<file path="config.mk">
export PLATFORM = asap7
export DESIGN_NAME = imem_load_ctrl_flat
export DESIGN_NICKNAME = d
export VERILOG_FILES = /design/src/rtl/imem_load_ctrl_if.sv /design/src/rtl/imem_load_ctrl.sv /design/src/flat_wrapper.sv
export SDC_FILE = /design/constraint.sdc
export NUM_CORES = 1
export LEC_CHECK = 0
export BUFFER_PORTS_ARGS = -buffer_cell BUFx2_ASAP7_75t_R
export CAP_MARGIN = 25
export CORE_AREA = 1 1 9.8 12.1
export CORNER = BC
export DETAILED_ROUTE_END_ITERATION = 6
export DIE_AREA = 0 0 10.8 13.1
export PLACE_DENSITY_LB_ADDON = 0.3
export SYNTH_ARGS = -nofsm -noshare
export SYNTH_HDL_FRONTEND = slang
export SYNTH_SLANG_ARGS = --single-unit
</file>
<file path="constraint.sdc">
# times in ps, capacitances in fF
create_clock -name clk -period 920 [get_ports clk]
set_input_delay 276 -clock clk [delete_from_list [all_inputs] [get_ports clk]]
set_output_delay 276 -clock clk [all_outputs]
set_load 1 [all_outputs]
</file>
<file path="src/rtl/imem_load_ctrl_if.sv">
// Signal bundle between the instruction-memory load controller and its environment
// (load stream, pipeline fetch port and the memory array port).
interface imem_load_ctrl_if #(
  parameter int AW = 5
);
  // Load stream handshake: a byte transfers on a rising clk edge where byte_valid
  // and byte_ready are both 1; byte_data must be stable while byte_valid is high.
  logic          load_start;
  logic [AW-1:0] load_len;
  logic          byte_valid;
  logic [7:0]    byte_data;
  logic          byte_ready;
  logic [31:0]   fetch_addr;
  logic [31:0]   fetch_instr;
  logic [AW-1:0] mem_addr;
  logic          mem_we;
  logic [31:0]   mem_wdata;
  logic [31:0]   mem_rdata;
  logic          cpu_stall;
  logic          load_busy;
  logic          load_done;
  logic          addr_err;

  modport master (
    output load_start, load_len, byte_valid, byte_data, fetch_addr, mem_rdata,
    input  byte_ready, fetch_instr, mem_addr, mem_we, mem_wdata, cpu_stall,
           load_busy, load_done, addr_err
  );

  modport slave (
    input  load_start, load_len, byte_valid, byte_data, fetch_addr, mem_rdata,
    output byte_ready, fetch_instr, mem_addr, mem_we, mem_wdata, cpu_stall,
           load_busy, load_done, addr_err
  );
endinterface

</file>
<file path="src/rtl/imem_load_ctrl.sv">
// Instruction memory controller: clears memory after reset, serves zero-latency
// fetches when idle, and loads a program from a big-endian byte stream.
module imem_load_ctrl #(
  parameter int DEPTH = 32,
  parameter int AW    = 5
) (
  input  logic                clk,
  input  logic                reset,
  imem_load_ctrl_if.slave     bus,
  output logic [2:0]          o_dbg_state
);

  typedef enum logic [2:0] {
    S_CLEAR = 3'd0,
    S_IDLE  = 3'd1,
    S_LOAD  = 3'd2,
    S_WRITE = 3'd3,
    S_DONE  = 3'd4
  } state_t;

  localparam logic [AW-1:0] LAST_ADDR = AW'(DEPTH - 1);
  localparam logic [AW:0]   DEPTH_LEN = (AW + 1)'(DEPTH);
  localparam logic [AW:0]   ONE_LEN   = (AW + 1)'(1);

  state_t        r_state;
  state_t        w_next_state;
  logic [AW-1:0] r_clr_cnt;
  logic [AW-1:0] r_word_cnt;
  logic [1:0]    r_byte_cnt;
  logic [31:0]   r_asm;
  logic [AW:0]   r_len;

  logic          w_accept;
  logic          w_last_word;
  logic          w_out_of_range;

  logic          w_byte_ready;
  logic [31:0]   w_fetch_instr;
  logic [AW-1:0] w_mem_addr;
  logic          w_mem_we;
  logic [31:0]   w_mem_wdata;
  logic          w_cpu_stall;
  logic          w_load_busy;
  logic          w_load_done;
  logic          w_addr_err;

  assign w_accept       = (r_state == S_LOAD) && bus.byte_valid;
  assign w_last_word    = (({1'b0, r_word_cnt} + ONE_LEN) == r_len);
  assign w_out_of_range = |bus.fetch_addr[31:AW+2];

  always_ff @(posedge clk or negedge reset) begin
    if (!reset) r_state <= S_CLEAR;
    else        r_state <= w_next_state;
  end

  always_comb begin
    w_next_state = r_state;
    case (r_state)
      S_CLEAR: if (r_clr_cnt == LAST_ADDR) w_next_state = S_IDLE;
      S_IDLE:  if (bus.load_start) w_next_state = S_LOAD;
      S_LOAD:  if (w_accept && (r_byte_cnt == 2'd3)) w_next_state = S_WRITE;
      S_WRITE: w_next_state = w_last_word ? S_DONE : S_LOAD;
      S_DONE:  w_next_state = S_IDLE;
      default: w_next_state = S_CLEAR;
    endcase
  end

  always_ff @(posedge clk or negedge reset) begin
    if (!reset) begin
      r_clr_cnt  <= '0;
      r_word_cnt <= '0;
      r_byte_cnt <= '0;
      r_asm      <= '0;
      r_len      <= '0;
    end else begin
      case (r_state)
        S_CLEAR: r_clr_cnt <= r_clr_cnt + 1'b1;
        S_IDLE: begin
          if (bus.load_start) begin
            r_len      <= (bus.load_len == '0) ? DEPTH_LEN : {1'b0, bus.load_len};
            r_word_cnt <= '0;
            r_byte_cnt <= '0;
          end
        end
        S_LOAD: begin
          // First byte of a word lands in the most significant lane.
          if (w_accept) begin
            case (r_byte_cnt)
              2'd0:    r_asm[31:24] <= bus.byte_data;
              2'd1:    r_asm[23:16] <= bus.byte_data;
              2'd2:    r_asm[15:8]  <= bus.byte_data;
              default: r_asm[7:0]   <= bus.byte_data;
            endcase
            r_byte_cnt <= r_byte_cnt + 1'b1;
          end
        end
        S_WRITE: if (!w_last_word) r_word_cnt <= r_word_cnt + 1'b1;
        default: ;
      endcase
    end
  end

  always_comb begin
    w_byte_ready  = 1'b0;
    w_fetch_instr = '0;
    w_mem_addr    = r_word_cnt;
    w_mem_we      = 1'b0;
    w_mem_wdata   = r_asm;
    w_cpu_stall   = 1'b1;
    w_load_busy   = 1'b0;
    w_load_done   = 1'b0;
    w_addr_err    = 1'b0;
    case (r_state)
      S_CLEAR: begin
        w_mem_we    = 1'b1;
        w_mem_wdata = '0;
        w_mem_addr  = r_clr_cnt;
      end
      S_IDLE: begin
        w_cpu_stall = 1'b0;
        w_mem_addr  = bus.fetch_addr[AW+1:2];
        if (w_out_of_range) w_addr_err = 1'b1;
        else                w_fetch_instr = bus.mem_rdata;
      end
      S_LOAD: begin
        w_load_busy  = 1'b1;
        w_byte_ready = 1'b1;
      end
      S_WRITE: begin
        w_load_busy = 1'b1;
        w_mem_we    = 1'b1;
      end
      S_DONE: begin
        w_load_busy = 1'b1;
        w_load_done = 1'b1;
      end
      default: ;
    endcase
    // State is already CLEAR while reset is low; only the clear write must be held off.
    if (!reset) w_mem_we = 1'b0;
  end

  assign bus.byte_ready  = w_byte_ready;
  assign bus.fetch_instr = w_fetch_instr;
  assign bus.mem_addr    = w_mem_addr;
  assign bus.mem_we      = w_mem_we;
  assign bus.mem_wdata   = w_mem_wdata;
  assign bus.cpu_stall   = w_cpu_stall;
  assign bus.load_busy   = w_load_busy;
  assign bus.load_done   = w_load_done;
  assign bus.addr_err    = w_addr_err;
  assign o_dbg_state     = r_state;

endmodule

</file>
<file path="src/flat_wrapper.sv">
// flat-port wrapper written by rule: the top's interface ports become plain ports
module imem_load_ctrl_flat 
#(
  parameter int DEPTH = 32,
  parameter int AW    = 5
)
  (clk, reset, o_dbg_state, bus_load_start, bus_load_len, bus_byte_valid, bus_byte_data, bus_fetch_addr, bus_mem_rdata, bus_byte_ready, bus_fetch_instr, bus_mem_addr, bus_mem_we, bus_mem_wdata, bus_cpu_stall, bus_load_busy, bus_load_done, bus_addr_err);
  imem_load_ctrl_if #(.AW(AW)) bus_i ();
  input  logic clk;
  input  logic reset;
  output logic [2:0] o_dbg_state;
  input wire logic [$bits(bus_i.load_start)-1:0] bus_load_start;
  input wire logic [$bits(bus_i.load_len)-1:0] bus_load_len;
  input wire logic [$bits(bus_i.byte_valid)-1:0] bus_byte_valid;
  input wire logic [$bits(bus_i.byte_data)-1:0] bus_byte_data;
  input wire logic [$bits(bus_i.fetch_addr)-1:0] bus_fetch_addr;
  input wire logic [$bits(bus_i.mem_rdata)-1:0] bus_mem_rdata;
  output wire logic [$bits(bus_i.byte_ready)-1:0] bus_byte_ready;
  output wire logic [$bits(bus_i.fetch_instr)-1:0] bus_fetch_instr;
  output wire logic [$bits(bus_i.mem_addr)-1:0] bus_mem_addr;
  output wire logic [$bits(bus_i.mem_we)-1:0] bus_mem_we;
  output wire logic [$bits(bus_i.mem_wdata)-1:0] bus_mem_wdata;
  output wire logic [$bits(bus_i.cpu_stall)-1:0] bus_cpu_stall;
  output wire logic [$bits(bus_i.load_busy)-1:0] bus_load_busy;
  output wire logic [$bits(bus_i.load_done)-1:0] bus_load_done;
  output wire logic [$bits(bus_i.addr_err)-1:0] bus_addr_err;
  assign bus_i.load_start = bus_load_start;
  assign bus_i.load_len = bus_load_len;
  assign bus_i.byte_valid = bus_byte_valid;
  assign bus_i.byte_data = bus_byte_data;
  assign bus_i.fetch_addr = bus_fetch_addr;
  assign bus_i.mem_rdata = bus_mem_rdata;
  assign bus_byte_ready = bus_i.byte_ready;
  assign bus_fetch_instr = bus_i.fetch_instr;
  assign bus_mem_addr = bus_i.mem_addr;
  assign bus_mem_we = bus_i.mem_we;
  assign bus_mem_wdata = bus_i.mem_wdata;
  assign bus_cpu_stall = bus_i.cpu_stall;
  assign bus_load_busy = bus_i.load_busy;
  assign bus_load_done = bus_i.load_done;
  assign bus_addr_err = bus_i.addr_err;
  imem_load_ctrl #(.DEPTH(DEPTH), .AW(AW)) u_core (.clk(clk), .reset(reset), .bus(bus_i), .o_dbg_state(o_dbg_state));
endmodule
</file>
<file path="asap7_excerpts/config.mk">
# From asap7/config.mk (excerpt)
# A value set with ?= is a default, which the design's own settings replace.
export DONT_USE_CELLS          = *x1p*_ASAP7* *xp*_ASAP7*
export DONT_USE_CELLS          += SDF* ICG*
export IO_PLACER_H             ?= M4
export IO_PLACER_V             ?= M5
export MIN_ROUTING_LAYER       ?= M2
export MIN_CLK_ROUTING_LAYER   ?= M4
export MAX_ROUTING_LAYER       ?= M7
</file>
<file path="asap7_excerpts/tech.lef">
# From asap7/lef/asap7_tech_1x_201209.lef (excerpt)
LAYER M1
  TYPE ROUTING ;
  DIRECTION VERTICAL ;
  PITCH 0.036 ;
  WIDTH 0.018 ;
END M1
LAYER M2
  TYPE ROUTING ;
  DIRECTION HORIZONTAL ;
  WIDTH 0.018 ;
  PITCH 0.045 0.036 ;
END M2
LAYER M3
  TYPE ROUTING ;
  DIRECTION VERTICAL ;
  PITCH 0.036 ;
  WIDTH 0.018 ;
END M3
LAYER M4
  TYPE ROUTING ;
  DIRECTION HORIZONTAL ;
  PITCH 0.048 ;
  WIDTH 0.024 ;
END M4
LAYER M5
  TYPE ROUTING ;
  DIRECTION VERTICAL ;
  PITCH 0.048 ;
  WIDTH 0.024 ;
END M5
LAYER M6
  TYPE ROUTING ;
  DIRECTION HORIZONTAL ;
  PITCH 0.064 ;
  WIDTH 0.032 ;
END M6
LAYER M7
  TYPE ROUTING ;
  DIRECTION VERTICAL ;
  PITCH 0.064 ;
  WIDTH 0.032 ;
  TYPE ROUTING ;
  DIRECTION VERTICAL ;
END M7
# From asap7/lef/asap7sc7p5t_28_R_1x_220121a.lef (excerpt)
SITE asap7sc7p5t
  CLASS CORE ;
  SIZE 0.054 BY 0.270 ;
END asap7sc7p5t
</file>
<file path="asap7_excerpts/setRC.tcl">
# From asap7/setRC.tcl (excerpt)
# kohm/um and fF/um, for estimates until the routed wires are extracted.
set_layer_rc -layer M2 -resistance 4.62311E-02 -capacitance 1.84542E-01
set_layer_rc -layer M3 -resistance 3.63251E-02 -capacitance 1.53955E-01
set_layer_rc -layer M4 -resistance 2.03083E-02 -capacitance 1.89434E-01
set_layer_rc -layer M5 -resistance 1.93005E-02 -capacitance 1.71593E-01
set_layer_rc -layer M6 -resistance 1.18619E-02 -capacitance 1.76146E-01
set_layer_rc -layer M7 -resistance 1.25311E-02 -capacitance 1.47030E-01
set_wire_rc -signal -resistance 3.23151E-02 -capacitance 1.73323E-01
set_wire_rc -clock -resistance 5.13971E-02 -capacitance 1.44549E-01
</file>
<file path="asap7_excerpts/cells.lib">
/* Parts of the Liberty data used for synthesis and timing (excerpt, values as in the source).
   Cells: for some kinds of gate, the type with the most total area after synthesis (run 1). It also
   covers part of the worst setup path after synthesis (run 1). Delay tables are given for some arcs
   of that path, cut to the rows and columns near its slews and loads. Units and nominal conditions,
   the same in each file, are given once. Other cells, attributes and tables are omitted. */
/* asap7/lib/NLDM/asap7sc7p5t_INVBUF_RVT_FF_nldm_220122.lib.gz */
library (asap7sc7p5t_INVBUF_RVT_FF_nldm_211120) {
  delay_model : table_lookup;
  capacitive_load_unit (1,ff);
  leakage_power_unit : "1pW";
  time_unit : "1ps";
  voltage_unit : "1V";
  nom_temperature : 0;
  nom_voltage : 0.77;
  operating_conditions (PVT_0P77V_0C) {
    process : 1;
    temperature : 0;
    voltage : 0.77;
  }
  lu_table_template (delay_template_7x7_x1) {
    variable_1 : input_net_transition;
    variable_2 : total_output_net_capacitance;
  }
  cell (BUFx12f_ASAP7_75t_R) {
    area : 0.26244;
    pin (Y) {
      direction : output;
      function : "A";
      timing () {
        related_pin : "A";
        timing_sense : positive_unate;
        timing_type : combinational;
        cell_rise (delay_template_7x7_x1) {
          index_1 ("20, 40");
          index_2 ("5.76, 11.52");
          values ( \
            "15.7783, 17.655", \
            "19.1883, 21.0962" \
          );
        }
      }
    }
    pin (A) {
      direction : input;
      capacitance : 2.60175;
      rise_capacitance : 2.60175;
      fall_capacitance : 2.59691;
    }
  }
}
/* asap7/lib/NLDM/asap7sc7p5t_OA_RVT_FF_nldm_211120.lib.gz */
library (asap7sc7p5t_OA_RVT_FF_nldm_211120) {
  cell (OA21x2_ASAP7_75t_R) {
    area : 0.10206;
    leakage_power () {
      value : 118.393;
    }
    pin (Y) {
      direction : output;
      function : "(A1 * B) + (A2 * B)";
    }
    pin (A1) {
      direction : input;
      capacitance : 0.618357;
      rise_capacitance : 0.61012;
      fall_capacitance : 0.618357;
    }
    pin (A2) {
      direction : input;
      capacitance : 0.64849;
      rise_capacitance : 0.64849;
      fall_capacitance : 0.648421;
    }
    pin (B) {
      direction : input;
      capacitance : 0.636321;
      rise_capacitance : 0.636321;
      fall_capacitance : 0.629252;
    }
  }
}
/* asap7/lib/NLDM/asap7sc7p5t_SIMPLE_RVT_FF_nldm_211120.lib.gz */
library (asap7sc7p5t_SIMPLE_RVT_FF_nldm_250407) {
  lu_table_template (delay_template_7x7) {
    variable_1 : input_net_transition;
    variable_2 : total_output_net_capacitance;
  }
  cell (AND2x4_ASAP7_75t_R) {
    area : 0.1458;
    cell_leakage_power : 182.783;
    leakage_power () {
      value : 182.783;
    }
    pin (Y) {
      direction : output;
      function : "(A * B)";
      timing () {
        related_pin : "B";
        timing_sense : positive_unate;
        timing_type : combinational;
        cell_rise (delay_template_7x7) {
          index_1 ("10, 20, 40");
          index_2 ("2.88, 5.76");
          values ( \
            "15.5063, 17.9984", \
            "18.0845, 20.5913", \
            "21.4356, 23.9774" \
          );
        }
      }
    }
    pin (A) {
      direction : input;
      capacitance : 1.12829;
      rise_capacitance : 1.12829;
      fall_capacitance : 1.10568;
    }
    pin (B) {
      direction : input;
      capacitance : 1.0873;
      rise_capacitance : 1.08537;
      fall_capacitance : 1.0873;
    }
  }
  cell (NOR2x1_ASAP7_75t_R) {
    area : 0.08748;
    cell_leakage_power : 45.8729;
    leakage_power () {
      value : 45.8729;
    }
    pin (Y) {
      direction : output;
      function : "(!A * !B)";
    }
    pin (A) {
      direction : input;
      capacitance : 1.08944;
      rise_capacitance : 1.05275;
      fall_capacitance : 1.08944;
    }
    pin (B) {
      direction : input;
      capacitance : 1.10419;
      rise_capacitance : 1.10419;
      fall_capacitance : 1.10223;
    }
  }
  cell (NOR2x2_ASAP7_75t_R) {
    area : 0.1458;
    pin (Y) {
      direction : output;
      function : "(!A * !B)";
      timing () {
        related_pin : "B";
        timing_sense : negative_unate;
        timing_type : combinational;
        cell_rise (delay_template_7x7) {
          index_1 ("20, 40, 80");
          index_2 ("5.76, 11.52, 23.04");
          values ( \
            "16.54, 24.08, 38.9748", \
            "21.14, 30.3126, 45.4381", \
            "27.2185, 39.2934, 57.8292" \
          );
        }
      }
    }
    pin (A) {
      direction : input;
      capacitance : 2.10831;
      rise_capacitance : 2.03878;
      fall_capacitance : 2.10831;
    }
    pin (B) {
      direction : input;
      capacitance : 2.22658;
      rise_capacitance : 2.22658;
      fall_capacitance : 2.22236;
    }
  }
  cell (OR4x1_ASAP7_75t_R) {
    area : 0.10206;
    pin (Y) {
      direction : output;
      function : "(A) + (B) + (C) + (D)";
      timing () {
        related_pin : "D";
        timing_sense : positive_unate;
        timing_type : combinational;
        cell_fall (delay_template_7x7) {
          index_1 ("5, 10");
          index_2 ("0.72, 1.44, 2.88");
          values ( \
            "25.4774, 28.3551, 33.0621", \
            "26.2724, 29.148, 33.85" \
          );
        }
      }
    }
    pin (A) {
      direction : input;
      capacitance : 0.65693;
      rise_capacitance : 0.65693;
      fall_capacitance : 0.65538;
    }
    pin (B) {
      direction : input;
      capacitance : 0.613645;
      rise_capacitance : 0.602144;
      fall_capacitance : 0.613645;
    }
    pin (C) {
      direction : input;
      capacitance : 0.612334;
      rise_capacitance : 0.599666;
      fall_capacitance : 0.612334;
    }
    pin (D) {
      direction : input;
      capacitance : 0.630443;
      rise_capacitance : 0.61667;
      fall_capacitance : 0.630443;
    }
  }
  cell (OR5x1_ASAP7_75t_R) {
    area : 0.11664;
    pin (Y) {
      direction : output;
      function : "(A) + (B) + (C) + (D) + (E)";
      timing () {
        related_pin : "E";
        timing_sense : positive_unate;
        timing_type : combinational;
        cell_fall (delay_template_7x7) {
          index_1 ("5, 10, 20, 40");
          index_2 ("0.72, 1.44, 2.88, 5.76");
          values ( \
            "31.5083, 34.6834, 39.835, 48.3359", \
            "32.3439, 35.5111, 40.6736, 49.1681", \
            "33.7983, 36.968, 42.1233, 50.6051", \
            "36.176, 39.3605, 44.5211, 53.0345" \
          );
        }
      }
    }
    pin (A) {
      direction : input;
      capacitance : 0.56734;
      rise_capacitance : 0.56734;
      fall_capacitance : 0.565436;
    }
    pin (B) {
      direction : input;
      capacitance : 0.522478;
      rise_capacitance : 0.511084;
      fall_capacitance : 0.522478;
    }
    pin (C) {
      direction : input;
      capacitance : 0.520474;
      rise_capacitance : 0.508527;
      fall_capacitance : 0.520474;
    }
    pin (D) {
      direction : input;
      capacitance : 0.52088;
      rise_capacitance : 0.508005;
      fall_capacitance : 0.52088;
    }
    pin (E) {
      direction : input;
      capacitance : 0.561649;
      rise_capacitance : 0.547954;
      fall_capacitance : 0.561649;
    }
  }
}
/* asap7/lib/NLDM/asap7sc7p5t_SEQ_RVT_FF_nldm_220123.lib */
library (asap7sc7p5t_SEQ_RVT_FF_nldm_220123) {
  cell (DFFASRHQNx1_ASAP7_75t_R) {
    area : 0.37908;
    leakage_power () {
      value : 190.671;
    }
    pin (QN) {
      direction : output;
      function : "IQN";
    }
    pin (CLK) {
      direction : input;
      capacitance : 0.503152;
      rise_capacitance : 0.503152;
      fall_capacitance : 0.502958;
    }
    pin (D) {
      direction : input;
      capacitance : 0.623429;
      rise_capacitance : 0.623429;
      fall_capacitance : 0.620511;
    }
    pin (RESETN) {
      direction : input;
      capacitance : 0.802909;
      rise_capacitance : 0.802909;
      fall_capacitance : 0.800303;
    }
    pin (SETN) {
      direction : input;
      capacitance : 1.16446;
      rise_capacitance : 1.16211;
      fall_capacitance : 1.16446;
    }
    ff (IQN,IQNN) {
      clear : "!SETN";
      clocked_on : "CLK";
      next_state : "!D";
      preset : "!RESETN";
    }
  }
}
</file>
-- Word-level counts from Yosys, hierarchy flattened
Index checks and enable logic that the tools add are counted.
- register bits: 53
- bits in latches: 0
- memory bits (writable): 0
- bits in read-only memories: 0
- input bits: 81
- output and inout port bits: 78
- logic and storage cells: 71
- memories: 0
- $add $sub $neg: 4
- $mul: 0
- divide/modulo/power cells: 0
- order comparisons: 0
- equal/unequal tests: 14
- shifts and indexed selects: 0
- mux-type cells: 24
- bitwise logic cells: 1
- reduce and logical (&&, ||, !) cells: 19
- operators with widths (operator ; number):
    2-to-1 mux 32 bit ; 3
    OR reduction 25 bit ; 1
    AND reduction 3 bit ; 7
    case mux 5 bit (2 select lines) ; 2
    case mux 3 bit (5 select lines) ; 1
    2-to-1 mux 3 bit ; 4
    adder 5 x 1 -> 5 bit (second input constant) ; 2
    2-to-1 mux 5 bit ; 2
    2-to-1 mux 1 bit ; 8
    adder 5 x 1 -> 6 bit (second input constant) ; 1
    equality test 3 x 2 -> 1 bit (second input constant) ; 2
    equality test 6 bit ; 1
    2-to-1 mux 6 bit ; 1
    != test 2 bit (second input constant) ; 3
    OR reduction 3 bit ; 2
    equality test 5 bit (second input constant) ; 1
    zero test 5 bit ; 1
    equality test 2 bit (second input constant) ; 2
    2-to-1 mux 2 bit ; 2
    != test 2 x 1 -> 1 bit (second input constant) ; 2
    case mux 2 bit (2 select lines) ; 1
    nonzero test 2 bit ; 2
    equality test 3 x 1 -> 1 bit (second input constant) ; 1
    equality test 3 bit (second input constant) ; 1
    8 further kinds ; 9

-- Logic depth before layout (Yosys ltp)
Gate-level depths: netlist (run 1).
- word-level depth: 5
- gate-level depth with buffers: 7
- mapped depth without buffers: 5

-- Worst setup path before layout (run 1)
No wires, ideal clock.
- path type: input to output
- start point: input bus_fetch_addr[20]
- end point: output bus_fetch_instr[10]
- data arrival time: 426.8 ps
- required time: 644.0 ps
- path slack: 217.2 ps
- stages: 6
- buffers on the path: 1
- cell sequence: OR4x1 OR5x1 OR5x1 NOR2x2 BUFx12f AND2x4
- longest elaborated chain between the ends: 3
- ends and longest elaborated chain (element ; line ; source):
    start, declared ; flat_wrapper.sv:16 ; input wire logic [$bits(bus_i.fetch_addr)-1:0] bus_fetch_addr;
    OR reduction 25 bit ; imem_load_ctrl.sv:49 ; assign w_out_of_range = |bus.fetch_addr[31:AW+2];
    2-to-1 mux 32 bit ; imem_load_ctrl.sv:122 ; if (w_out_of_range) w_addr_err = 1'b1;
    2-to-1 mux 32 bit ; imem_load_ctrl.sv:113 ; case (r_state)
    end, declared ; flat_wrapper.sv:19 ; output wire logic [$bits(bus_i.fetch_instr)-1:0] bus_fetch_instr;
Every way passes these cells.

-- Final worst setup path (run 1)
- start point: input bus_fetch_addr[20]
- end point: output bus_fetch_instr[23]
Same word-level chain as after synthesis.

-- The excerpt's cells in the synthesized netlist (run 1)
- cells by type (cell ; number ; area (sq um)):
    DFFASRHQNx1 ; 53 ; 20.091
    NOR2x1 ; 53 ; 4.636
    AND2x4 ; 30 ; 4.374
    OA21x2 ; 26 ; 2.654
    OR4x1 ; 9 ; 0.919
    OR5x1 ; 7 ; 0.816
    BUFx12f ; 3 ; 0.787
    NOR2x2 ; 2 ; 0.292
    other types (26) ; 170 ; 16.738
    total ; 353 ; 51.307

-- Slew, load and delay along the worst setup path after synthesis (run 1)
No wires, ideal clock.
- path type: input to output
- input arrival: 276.0 ps
- arcs (cell ; timing arc ; transitions ; input slew (ps) ; fanout ; load capacitance (fF) ; cell delay (ps)):
    OR4x1 ; D->Y ; fall->fall ; 0.0 ; 1 ; 0.56 ; 24.0
    OR5x1 ; E->Y ; fall->fall ; 9.1 ; 1 ; 0.56 ; 31.5
    OR5x1 ; E->Y ; fall->fall ; 10.5 ; 2 ; 2.80 ; 40.5
    NOR2x2 ; B->Y ; fall->rise ; 22.2 ; 5 ; 8.96 ; 21.3
    BUFx12f ; A->Y ; rise->rise ; 31.8 ; 10 ; 10.85 ; 19.5
    AND2x4 ; B->Y ; rise->rise ; 10.6 ; 1 ; 1.00 ; 14.0
- data arrival time: 426.8 ps
- required time: 644.0 ps
- path slack: 217.2 ps

==> results of run 1 <==
## flip-flops by register name, summed over array words and instances, names as in the netlist
signal              cells
u_core.o_dbg_state      3
u_core.r_asm           32
u_core.r_byte_cnt       2
u_core.r_clr_cnt        5
u_core.r_len            6
u_core.r_word_cnt       5
## metal layers
metal	vias to the layer above	track usage [%]	wire, um
M1	1510	-	-
M2	2131	20.0	378
M3	315	21.6	597
M4	106	3.67	125
M5	0	5.16	95
M6	0	0	0
M7	-	0	0
## cell usage in the layout, fill, tap and decap left out, types with 2 or more instances in the layout
cell type / netlist / routed
BUFx2: 11 / 157
NOR2x1: 53 / 53
DFFASRHQNx1: 53 / 53
TIEHIx1: 1 / 53
AO21x1: 30 / 30
AND2x4: 30 / 30
NAND2x1: 26 / 26
OA21x2: 26 / 26
OR3x1: 15 / 15
INVx1: 10 / 10
AND3x1: 9 / 9
OR2x2: 9 / 9
OR4x1: 9 / 9
OR5x1: 7 / 7
AND2x2: 7 / 7
XOR2x2: 7 / 7
OAI21x1: 7 / 7
OA31x2: 5 / 5
BUFx4: 0 / 5
INVx2: 4 / 4
XNOR2x2: 4 / 4
AND4x1: 3 / 3
OAI22x1: 3 / 3
NOR2x2: 2 / 2
XNOR2x1: 2 / 2
## final cells by class
type / instances / area [um^2]
well taps: 80 / 2.33
repair buffers: 157 / 11.5
inverters: 14 / 0.671
clock inverters: 1 / 0.102
tie cells: 53 / 2.32
fillers: 542 / 28.8
clock buffers: 6 / 0.583
multi-input cells: 262 / 28.1
flip-flops and latches: 53 / 20.1
## logic make-up after synthesis
logic type,Yosys count
AOI/OAI and AO/OA,75
buffers and inverters,37
DFF,53
and+or+nand+nor,174
other,1
xor gates and xnor gates,13
## power breakdown
| part | leakage [uW] | total [uW] | switching (uW) | internal [uW] |
|---|---|---|---|---|
| combinational | 0.0301 | 306 | 136 | 170 |
| clock | 0.000506 | 43.2 | 27.7 | 15.5 |
| sequential | 0.00624 | 197 | 53.0 | 144 |
## final timing paths
| path | startpoint | endpoint | slack, ps | cells after the start |
|---|---|---|---|---|
| worst max-delay path | bus_fetch_addr[20] | bus_fetch_instr[23] | 152 | 7 |
| worst min-delay path | u_core.r_len[5]$_DFFE_PN0P_ | u_core.r_len[5]$_DFFE_PN0P_ | 49 | 1 |
| worst max register to register | u_core.o_dbg_state[0]$_DFFE_PN0P_ | u_core.r_asm[2]$_DFFE_PN0P_ | 637 | 5 |
| worst min register to register | u_core.r_len[5]$_DFFE_PN0P_ | u_core.r_len[5]$_DFFE_PN0P_ | 49 | 1 |
| max in group asynchronous | reset | u_core.r_clr_cnt[1]$_DFFE_PN0P_ | 613 | 1 |
| min in group asynchronous | reset | u_core.r_word_cnt[3]$_DFFE_PN0P_ | 252 | 1 |
## metrics by stage
stage	utilization [%]	cell area (um^2)
floorplan	-	53.6
global placement	68.8	65.0
detailed placement	68.8	65.0
CTS	69.5	65.7
global route	69.5	65.7
finish	69.5	65.7
## critical path: stages
cell,delay [ps]
BUFx2,11
OR4x1,26
OR5x1,32
OR5x1,41
NOR2x2,54
AND2x4,27
BUFx2,14
==> results.py, run 1 <==
metrics = {
    "timing": {
        "setup_slack_ps": 152,
        "clock_skew_ps": 2.87,
        "rsz0062_at_grt": "false",
        "max_slew_margin_pct": 33.7,
        "hold_ws_ps": 49.1,
        "finalCritPeriodShare_pct": 83.5,
        "fin_setup_tns_ps": 0,
        "hold_viol": 0,
        "finalCriticalPeriod_ps": 768,
        "max_clock_freq_mhz": 1300,
        "finalSetupViolCount": 0,
        "maxSlewViolCount": 0,
        "max_slew.worst_pin.slew_ps": 212,
    },
    "worst_setup_path": {
        "critPathCaptureType": "primary output",
        "worstSetupStartpointType": "input port",
        "arrival_ps": 492,
        "critPathMaxFanout": 32,
        "crit_required_ps": 644,
        "path_class": "in2out",
    },
    "yosys": {
        "synth_compound_area_share_pct": 15.9,
        "synth-adder-area-share_pct": 0,
        "ys_warn_count": 1,
        "yosys-top-cells-area": "DFFASRHQNx1 39%, NOR2x1 9.0%, AND2x4 8.5%, OA21x2 5.2%, AO21x1 5.1%",
        "syn-instance-count": 353,
        "synth_top_area_cell": "DFFASRHQNx1",
        "yosys.area_share.simple_pct": 34.8,
        "ys_seq_area_share_pct": 39.2,
        "synth-main-ff-cell": "DFFASRHQNx1",
        "synth_xor_area_share_pct": 4.12,
        "yosysUniqueCellTypes": 34,
        "synth_top_area_share_pct": 39.2,
        "syn_area_um2": 51.3,
        "ys_ff_latch": 53,
        "avgSynthCellArea_um2": 0.145,
        "synth_comb_area_leader": "simple AND/OR/NAND/NOR gates",
        "ys_top_cells_by_count": "53 x DFFASRHQNx1, 53 x NOR2x1, 30 x AND2x4, 30 x AO21x1",
        "ys_async_sr_fraction_pct": 100,
    },
    "final_layout": {
        "syn_to_final_growth_pct": 28.0,
        "fin_nets": 627,
        "drive_above_1_share_pct": 48.0,
        "finalNonFillerCells": 626,
        "num_antenna_cells": 0,
    },
    "drt": {
        "first_pass_iters": 4,
        "vias": 4062,
        "drc": 0,
        "drt_wl_total_mm": 1.20,
        "ant_nets": 0,
        "wl_per_cell_um": 1.91,
        "via_per_inst": 6.49,
        "drt_iter0_drc": 114,
    },
    "global_routing": {
        "grt_pass1_vias": 3839,
        "grt-ovfl-total": 0,
        "grt_pass1_wl_mm": 1.83,
        "grt_max_degree": 55,
        "grt_use_total_pct": 10.3,
    },
    "clock_network": {
        "cts_tree": "built",
        "cts_sinks": 53,
        "root_buffer": "BUFx4",
        "cts_max_level": 2,
        "cts_buffers": 5,
        "clk_latency_ps": 44,
        "cts_setup_buffers": 0,
        "ctsHoldBuffers": 0,
        "clk_pin_slew_worst_paths_ps": 22,
        "clockBufferDepth": 2,
        "ctsResizeCount": 0,
    },
    "power": {
        "p_leak_uw": 0.0369,
        "p_total_uw": 546,
        "power_per_cell_area_mw_per_mm2": 8310,
        "ir_drop_uv": 2480,
    },
    "placement": {
        "place.gp.congestion": 0.608,
        "placedCellCount": 619,
        "hpwl_um": 956,
        "post-place-ws_ps": 156,
        "portBuffers": 156,
    },
    "die": {
        "num_io_pins": 159,
        "dieHeight_um": 13.1,
        "rows": 40,
        "coreArea_um2": 94.5,
        "die_w_um": 10.8,
        "die-area_um2": 141,
        "start_util_pct": 54.3,
    },
    "run_status": {
        "status": "finished, final reports clean",
    },
    "run": {
        "drv_cap": 0,
    },
    "worst_hold_path": {
        "hp-class": "reg2reg",
    },
}
No activity file was read; power rests on OpenSTA's default activity.
==> inputs of run 2 (changes only) <==
--- a/config.mk
+++ b/config.mk
@@ -5,12 +5,13 @@
 export SDC_FILE = /design/constraint.sdc
 export NUM_CORES = 1
 export LEC_CHECK = 0
+export ABC_AREA = 1
 export BUFFER_PORTS_ARGS = -buffer_cell BUFx2_ASAP7_75t_R
 export CAP_MARGIN = 25
-export CORE_AREA = 1 1 9.8 12.1
+export CORE_AREA = 1 1 10.7 13.3
 export CORNER = BC
 export DETAILED_ROUTE_END_ITERATION = 6
-export DIE_AREA = 0 0 10.8 13.1
+export DIE_AREA = 0 0 11.7 14.3
 export PLACE_DENSITY_LB_ADDON = 0.3
 export SYNTH_ARGS = -nofsm -noshare
 export SYNTH_HDL_FRONTEND = slang
==> constraint.sdc (replaced) <==
# times in ps, capacitances in fF
create_clock -name clk -period 640 [get_ports clk]
set_input_delay 192 -clock clk [delete_from_list [all_inputs] [get_ports clk]]
set_output_delay 192 -clock clk [all_outputs]
set_load 1 [all_outputs]
==> run 2 against run 1 <==
- count of clock-buffer cells in the layout rose by 1
- first-iteration DRC count decreased by 9.6%
- sequential power up 49%
- combinational power increased by 64%
- power is 59% higher
- via count up 4.8%
- critical endpoint is now bus_fetch_instr[11]
- largest cell class unchanged
==> results.py, run 2 <==
metrics = {
    "run": {
        "drv_cap": 0,
    },
    "yosys": {
        "avgSynthCellArea_um2": 0.129,
        "ys_seq_area_share_pct": 37.9,
        "syn_area_um2": 53.0,
        "synth_comb_area_leader": "simple AND/OR/NAND/NOR gates",
        "syn-instance-count": 410,
        "synth_xor_area_share_pct": 1.51,
        "yosys-top-cells-area": "DFFASRHQNx1 38%, NOR2x1 15%, AND3x1 7.9%, AO21x1 7.8%, AND2x2 6.4%",
        "synth-main-ff-cell": "DFFASRHQNx1",
        "ys_warn_count": 1,
        "synth_compound_area_share_pct": 15.0,
        "synth-adder-area-share_pct": 0,
        "ys_async_sr_fraction_pct": 100,
        "yosys.area_share.simple_pct": 38.3,
        "synth_top_area_cell": "DFFASRHQNx1",
        "ys_ff_latch": 53,
        "synth.most_common_cell": "NOR2x1",
        "ys_top_cells_by_count": "91 x NOR2x1, 53 x DFFASRHQNx1, 48 x AND3x1",
        "yosysUniqueCellTypes": 33,
        "synth_top_area_share_pct": 37.9,
    },
    "clock_network": {
        "clk_latency_ps": 45,
        "cts_tree": "built",
        "clk_pin_slew_worst_paths_ps": 20,
        "cts_max_level": 2,
        "cts_setup_buffers": 0,
        "ctsHoldBuffers": 0,
        "root_buffer": "BUFx4",
        "ctsResizeCount": 0,
        "cts_sinks": 53,
        "cts_buffers": 5,
        "clockBufferDepth": 2,
    },
    "drt": {
        "dr_wl_m4_um": 128,
        "ant_nets": 0,
        "drc": 0,
        "first_pass_iters": 4,
        "drt_wl_total_mm": 1.23,
        "via_per_inst": 6.18,
        "wl_per_cell_um": 1.79,
        "m2_length_um": 388,
        "dr_wl_m3_um": 624,
        "vias": 4255,
        "drt_iter0_drc": 103,
    },
    "timing": {
        "maxSlewViolCount": 0,
        "clock_skew_ps": 3.55,
        "max_clock_freq_mhz": 1790,
        "hold_viol": 0,
        "finalCriticalPeriod_ps": 559,
        "max_slew_margin_pct": 39.6,
        "rsz0062_at_grt": "false",
        "hold_ws_ps": 41.0,
        "finalCritPeriodShare_pct": 87.3,
        "finalSetupViolCount": 0,
        "max_slew.worst_pin.slew_ps": 193,
        "fin_setup_tns_ps": 0,
    },
    "power": {
        "p_total_uw": 869,
        "ir_drop_uv": 3660,
        "power_per_cell_area_mw_per_mm2": 12800,
        "p_leak_uw": 0.0344,
    },
    "final_layout": {
        "layout_commonest_cell": "BUFx2",
        "largest_register_ffs": 32,
        "drive_above_1_share_pct": 37.9,
        "syn_to_final_growth_pct": 28.1,
        "fin_nets": 679,
        "fin_util_pct": 57.8,
        "largestRegisters": "u_core.r_asm x32, u_core.r_len x6",
        "nFillCells": 675,
        "top_register": "u_core.r_asm",
        "num_antenna_cells": 0,
        "final_cell_mix": "157 x BUFx2, 91 x NOR2x1, 53 x DFFASRHQNx1, 53 x TIEHIx1, 48 x AND3x1",
        "finalNonFillerCells": 689,
    },
    "die": {
        "dieHeight_um": 14.3,
        "die_w_um": 11.7,
        "start_util_pct": 45.1,
        "die-area_um2": 167,
        "num_io_pins": 159,
        "coreArea_um2": 117,
        "rows": 45,
    },
    "global_routing": {
        "grt_max_degree": 54,
        "grt-ovfl-total": 0,
        "grt_pass1_wl_mm": 1.97,
        "grt_use_total_pct": 9.04,
        "grt_pass1_vias": 4141,
    },
    "worst_setup_path": {
        "critPathSlowestCell": "NOR2x1",
        "path_class": "in2out",
        "critPathCaptureType": "primary output",
        "critPathBufInv": 2,
        "worstSetupStartpointType": "input port",
        "cpLargestDelayFamily": "simple AND/OR/NAND/NOR gates",
        "arrival_ps": 367,
        "crit_top_cell": "BUFx2",
        "crit_chain": "BUFx2 -> OR4x1 -> OR5x1 -> NOR2x1 -> AND2x2 -> BUFx2",
        "critPathMaxFanout": 33,
        "crit_required_ps": 448,
        "max_stage_delay_ps": 62,
    },
    "placement": {
        "placedCellCount": 681,
        "portBuffers": 156,
        "hpwl_um": 986,
        "place.gp.congestion": 0.578,
    },
    "worst_hold_path": {
        "hp-class": "reg2reg",
    },
    "run_status": {
        "status": "finished, final reports clean",
    },
}
run 2: changes by cell type after synthesis, moves of 7 or more:
| cell | change |
|---|---|
| NAND3x1 | +7 |
| NAND2x1 | -16 |
| OR3x1 | -15 |
| AO21x1 | +17 |
| AOI21x1 | +10 |
| AND2x4 | -30 |
| OR2x2 | -8 |
| OA21x2 | -24 |
| AND2x2 | +32 |
| AND3x1 | +39 |
| INVx1 | +14 |
| NOR2x1 | +38 |
run 2: logic make-up after synthesis:
| group | after synthesis |
|---|---|
| buf+inv | 58 |
| xor+xnor | 5 |
| simple gates | 214 |
| compound gates | 79 |
| other cells | 1 |
| flops | 53 |
run 2: stage by stage:
stage                     instance area [um^2]  worst slack (ps)
after floorplan                           55.3               145
after global routing                      67.9              74.4
after detailed placement                  66.9              82.4
after global placement                    66.9              84.8
final                                     67.9              81.0
after CTS                                 67.9              82.3
run 2: final cells by class:
type,instances,area [um^2],share of cell area (%)
inverters,29,1.34,1.98
multi-input cells,298,29.0,42.8
tie cells,53,2.32,3.42
clock inverters,1,0.102,0.150
repair buffers,158,11.5,17.0
clock buffers,7,0.816,1.20
well taps,90,2.62,3.87
flip-flops and latches,53,20.1,29.6
run 2: report_power, final:
group	total [uW]	internal (uW)	switching [uW]	leakage (uW)
Combinational	502	240	262	0.0275
Clock	73.3	32.7	40.6	0.000734
Sequential	294	218	76.0	0.00617
run 2: path summary, 6_finish.rpt:
check	from	cells after the start	endpoint	slack [ps]
min	u_core.r_clr_cnt[3]$_DFFE_PN0P_	1	u_core.r_clr_cnt[3]$_DFFE_PN0P_	41
min reg2reg	u_core.r_clr_cnt[3]$_DFFE_PN0P_	1	u_core.r_clr_cnt[3]$_DFFE_PN0P_	41
min in group asynchronous	reset	2	u_core.r_len[1]$_DFFE_PN0P_	168
max in group asynchronous	reset	2	u_core.o_dbg_state[0]$_DFFE_PN0P_	429
max	bus_fetch_addr[24]	6	bus_fetch_instr[11]	81
max reg2reg	u_core.o_dbg_state[0]$_DFFE_PN0P_	6	u_core.r_byte_cnt[0]$_DFFE_PN0P_	327
run 2: per-layer routing:
layer  GRT usage [%]  vias to the layer above  share of wire [%]
M1                 -                     1663                  -
M6                 0                        0                  0
M7                 0                        -                  0
M2              17.7                     2196                 31
M5              3.86                        0                7.5
M4              3.50                      117                 10
M3              18.9                      279                 51
==> inputs of run 3 (changes only) <==
--- a/config.mk
+++ b/config.mk
@@ -7,11 +7,12 @@
 export LEC_CHECK = 0
 export ABC_AREA = 1
 export BUFFER_PORTS_ARGS = -buffer_cell BUFx2_ASAP7_75t_R
-export CAP_MARGIN = 25
+export CAP_MARGIN = 20
 export CORE_AREA = 1 1 10.7 13.3
 export CORNER = BC
 export DETAILED_ROUTE_END_ITERATION = 6
 export DIE_AREA = 0 0 11.7 14.3
+export MAX_ROUTING_LAYER = M5
 export PLACE_DENSITY_LB_ADDON = 0.3
 export SYNTH_ARGS = -nofsm -noshare
 export SYNTH_HDL_FRONTEND = slang
==> run 3 against run 2 <==
- final cell count did not move
- routed wire length is 0.97% higher
- maximum frequency is 0.11% lower
- worst setup slack got worse by 0.61 ps
- core utilization up 0.099 points
- largest cell class unchanged
- highest routed layer unchanged
- die area is the same
- largest power group unchanged
- first-iteration DRC count grew 2.9%
- worst hold slack worse by 0.79 ps
- global-route usage rose by 2.8 points
- sequential power hardly changed
- design area grew 0.17%
- clock power down 7.1%
==> results.py, run 3 (same netlist as run 2, synthesis figures left out) <==
metrics = {
    "clock_network": {
        "cts_max_level": 2,
        "ctsResizeCount": 0,
        "root_buffer": "BUFx4",
        "clk_latency_ps": 45,
        "cts_buffers": 5,
        "cts_setup_buffers": 0,
        "cts_sinks": 53,
        "cts_tree": "built",
        "ctsHoldBuffers": 0,
        "clk_pin_slew_worst_paths_ps": 22,
        "clockBufferDepth": 2,
    },
    "placement": {
        "portBuffers": 156,
        "placedCellCount": 681,
        "place.gp.congestion": 0.618,
        "hpwl_um": 993,
    },
    "worst_hold_path": {
        "worstHoldStart": "u_core.r_clr_cnt[3]$_DFFE_PN0P_",
        "min_path_cells": 1,
        "hp-class": "reg2reg",
        "worstHoldEndpoint": "u_core.r_clr_cnt[3]$_DFFE_PN0P_",
    },
    "worst_setup_path": {
        "worstSetupStartpointType": "input port",
        "reg2reg_to": "u_core.r_byte_cnt[0]$_DFFE_PN0P_",
        "critPathCaptureType": "primary output",
        "r2r_slack_ps": 328,
        "max_stage_delay_ps": 61,
        "critPathMaxFanout": 33,
        "rr_worst_depth": 6,
        "crit_required_ps": 448,
        "r2r-start": "u_core.o_dbg_state[0]$_DFFE_PN0P_",
        "crit_chain": "BUFx2 -> OR4x1 -> OR5x1 -> NOR2x1 -> AND2x2 -> BUFx2",
        "path_class": "in2out",
        "crit_top_cell": "BUFx2",
        "arrival_ps": 368,
        "cp-startpoint": "bus_fetch_addr[24]",
        "critPathSlowestCell": "NOR2x1",
    },
    "die": {
        "num_io_pins": 159,
        "start_util_pct": 45.1,
        "dieHeight_um": 14.3,
        "die-area_um2": 167,
        "die_w_um": 11.7,
        "rows": 45,
        "coreArea_um2": 117,
    },
    "timing": {
        "fin_setup_tns_ps": 0,
        "rsz0062_at_grt": "false",
        "finalSetupViolCount": 0,
        "clock_skew_ps": 2.83,
        "max_clock_freq_mhz": 1790,
        "finalCriticalPeriod_ps": 560,
        "maxSlewViolCount": 0,
        "max_slew.worst_pin.slew_ps": 199,
        "max_slew_margin_pct": 38.0,
        "finalCritPeriodShare_pct": 87.4,
        "hold_viol": 0,
    },
    "final_layout": {
        "largestRegisters": "u_core.r_asm x32, u_core.r_len x6",
        "drive_above_1_share_pct": 37.9,
        "syn_to_final_growth_pct": 28.3,
        "final_cell_mix": "156 x BUFx2, 91 x NOR2x1, 53 x DFFASRHQNx1, 53 x TIEHIx1, 48 x AND3x1",
        "num_antenna_cells": 0,
        "multi_input_area_um2": 29.0,
        "register_area_um2": 20.1,
        "largest_register_ffs": 32,
        "finalNonFillerCells": 689,
        "top_register": "u_core.r_asm",
        "fin_nets": 679,
        "nFillCells": 682,
        "layout_commonest_cell": "BUFx2",
    },
    "power": {
        "power_per_cell_area_mw_per_mm2": 12700,
        "ir_drop_uv": 4240,
        "p_leak_uw": 0.0343,
    },
    "drt": {
        "wl_per_cell_um": 1.81,
        "drc": 0,
        "via_per_inst": 6.21,
        "drt_iter0_drc": 106,
        "vias": 4277,
        "first_pass_iters": 5,
        "ant_nets": 0,
        "drt_wl_total_mm": 1.25,
    },
    "run": {
        "drv_cap": 0,
    },
    "global_routing": {
        "grt-ovfl-total": 0,
        "grt_pass1_vias": 4125,
        "grt_use_total_pct": 11.9,
        "grt_pass1_wl_mm": 2.00,
        "grt_max_degree": 54,
    },
    "run_status": {
        "status": "finished, final reports clean",
    },
}
## run 3: cell count changes in the layout (fill, tap and decap cells not counted), sizes merged
| cell | previous run | this run |
|---|---|---|
| CKINVDC | 0 | 1 |
| INV | 30 | 31 |
| BUF | 165 | 163 |
## run 3: how the worst max path moves through the flow
stage | end | slack [ps] | depth (start not counted)
6_report | bus_fetch_instr[11] | 80 | 6
3_3_place_gp | bus_fetch_instr[15] | 85 | 6
3_5_place_dp | bus_fetch_instr[16] | 82 | 6
4_1_cts | bus_fetch_instr[16] | 82 | 6
2_1_floorplan | bus_fetch_instr[22] | 145 | 5
5_1_grt | bus_fetch_instr[15] | 72 | 6
## run 3: per-stage QoR
step / power [uW] / area, um^2 / setup WS (ps) / util [%] / hold slack, ps
final: 864 / 68.0 / 80.4 / 57.9 / 40.2
after global routing: 899 / 68.0 / 71.5 / 57.9 / 41.2
after CTS: 868 / 68.0 / 81.7 / 57.9 / 40.4
after detailed placement: 801 / 66.9 / 81.5 / 57.0 / 40.2
after global placement: 794 / 66.9 / 84.6 / 57.0 / 39.3
after floorplan: 698 / 55.3 / 145 / - / 38.2
## run 3: area by class of cell
| cell class | count | share of cell area (%) |
|---|---|---|
| Clock inverter | 3 | 0.772 |
| Multi-Input combinational cell | 298 | 42.7 |
| Timing Repair Buffer | 158 | 17.0 |
| Clock buffer | 5 | 0.751 |
| Tap cell | 90 | 3.86 |
| Tie cell | 53 | 3.41 |
| Sequential cell | 53 | 29.6 |
| Inverter | 29 | 1.97 |
## run 3: layer usage
layer | vias up | part of all wire [%] | wire [um] | global-route usage, %
M3 | 281 | 50 | 621 | 18.8
M6 | 0 | 0 | 0 | -
M4 | 115 | 8.8 | 110 | 2.89
M5 | 0 | 7.7 | 96 | 4.00
M7 | - | 0 | 0 | -
M1 | 1662 | - | - | -
M2 | 2219 | 33 | 416 | 18.7
## run 3: power breakdown
group / switching (uW) / internal (uW)
logic: 263 / 240
clock network: 45.1 / 23.0
registers: 75.8 / 218
## run 3: critical path, delay by kind of cell
kind | cells | cell delay (ps)
buf+inv | 2 | 25
simple gates | 4 | 142
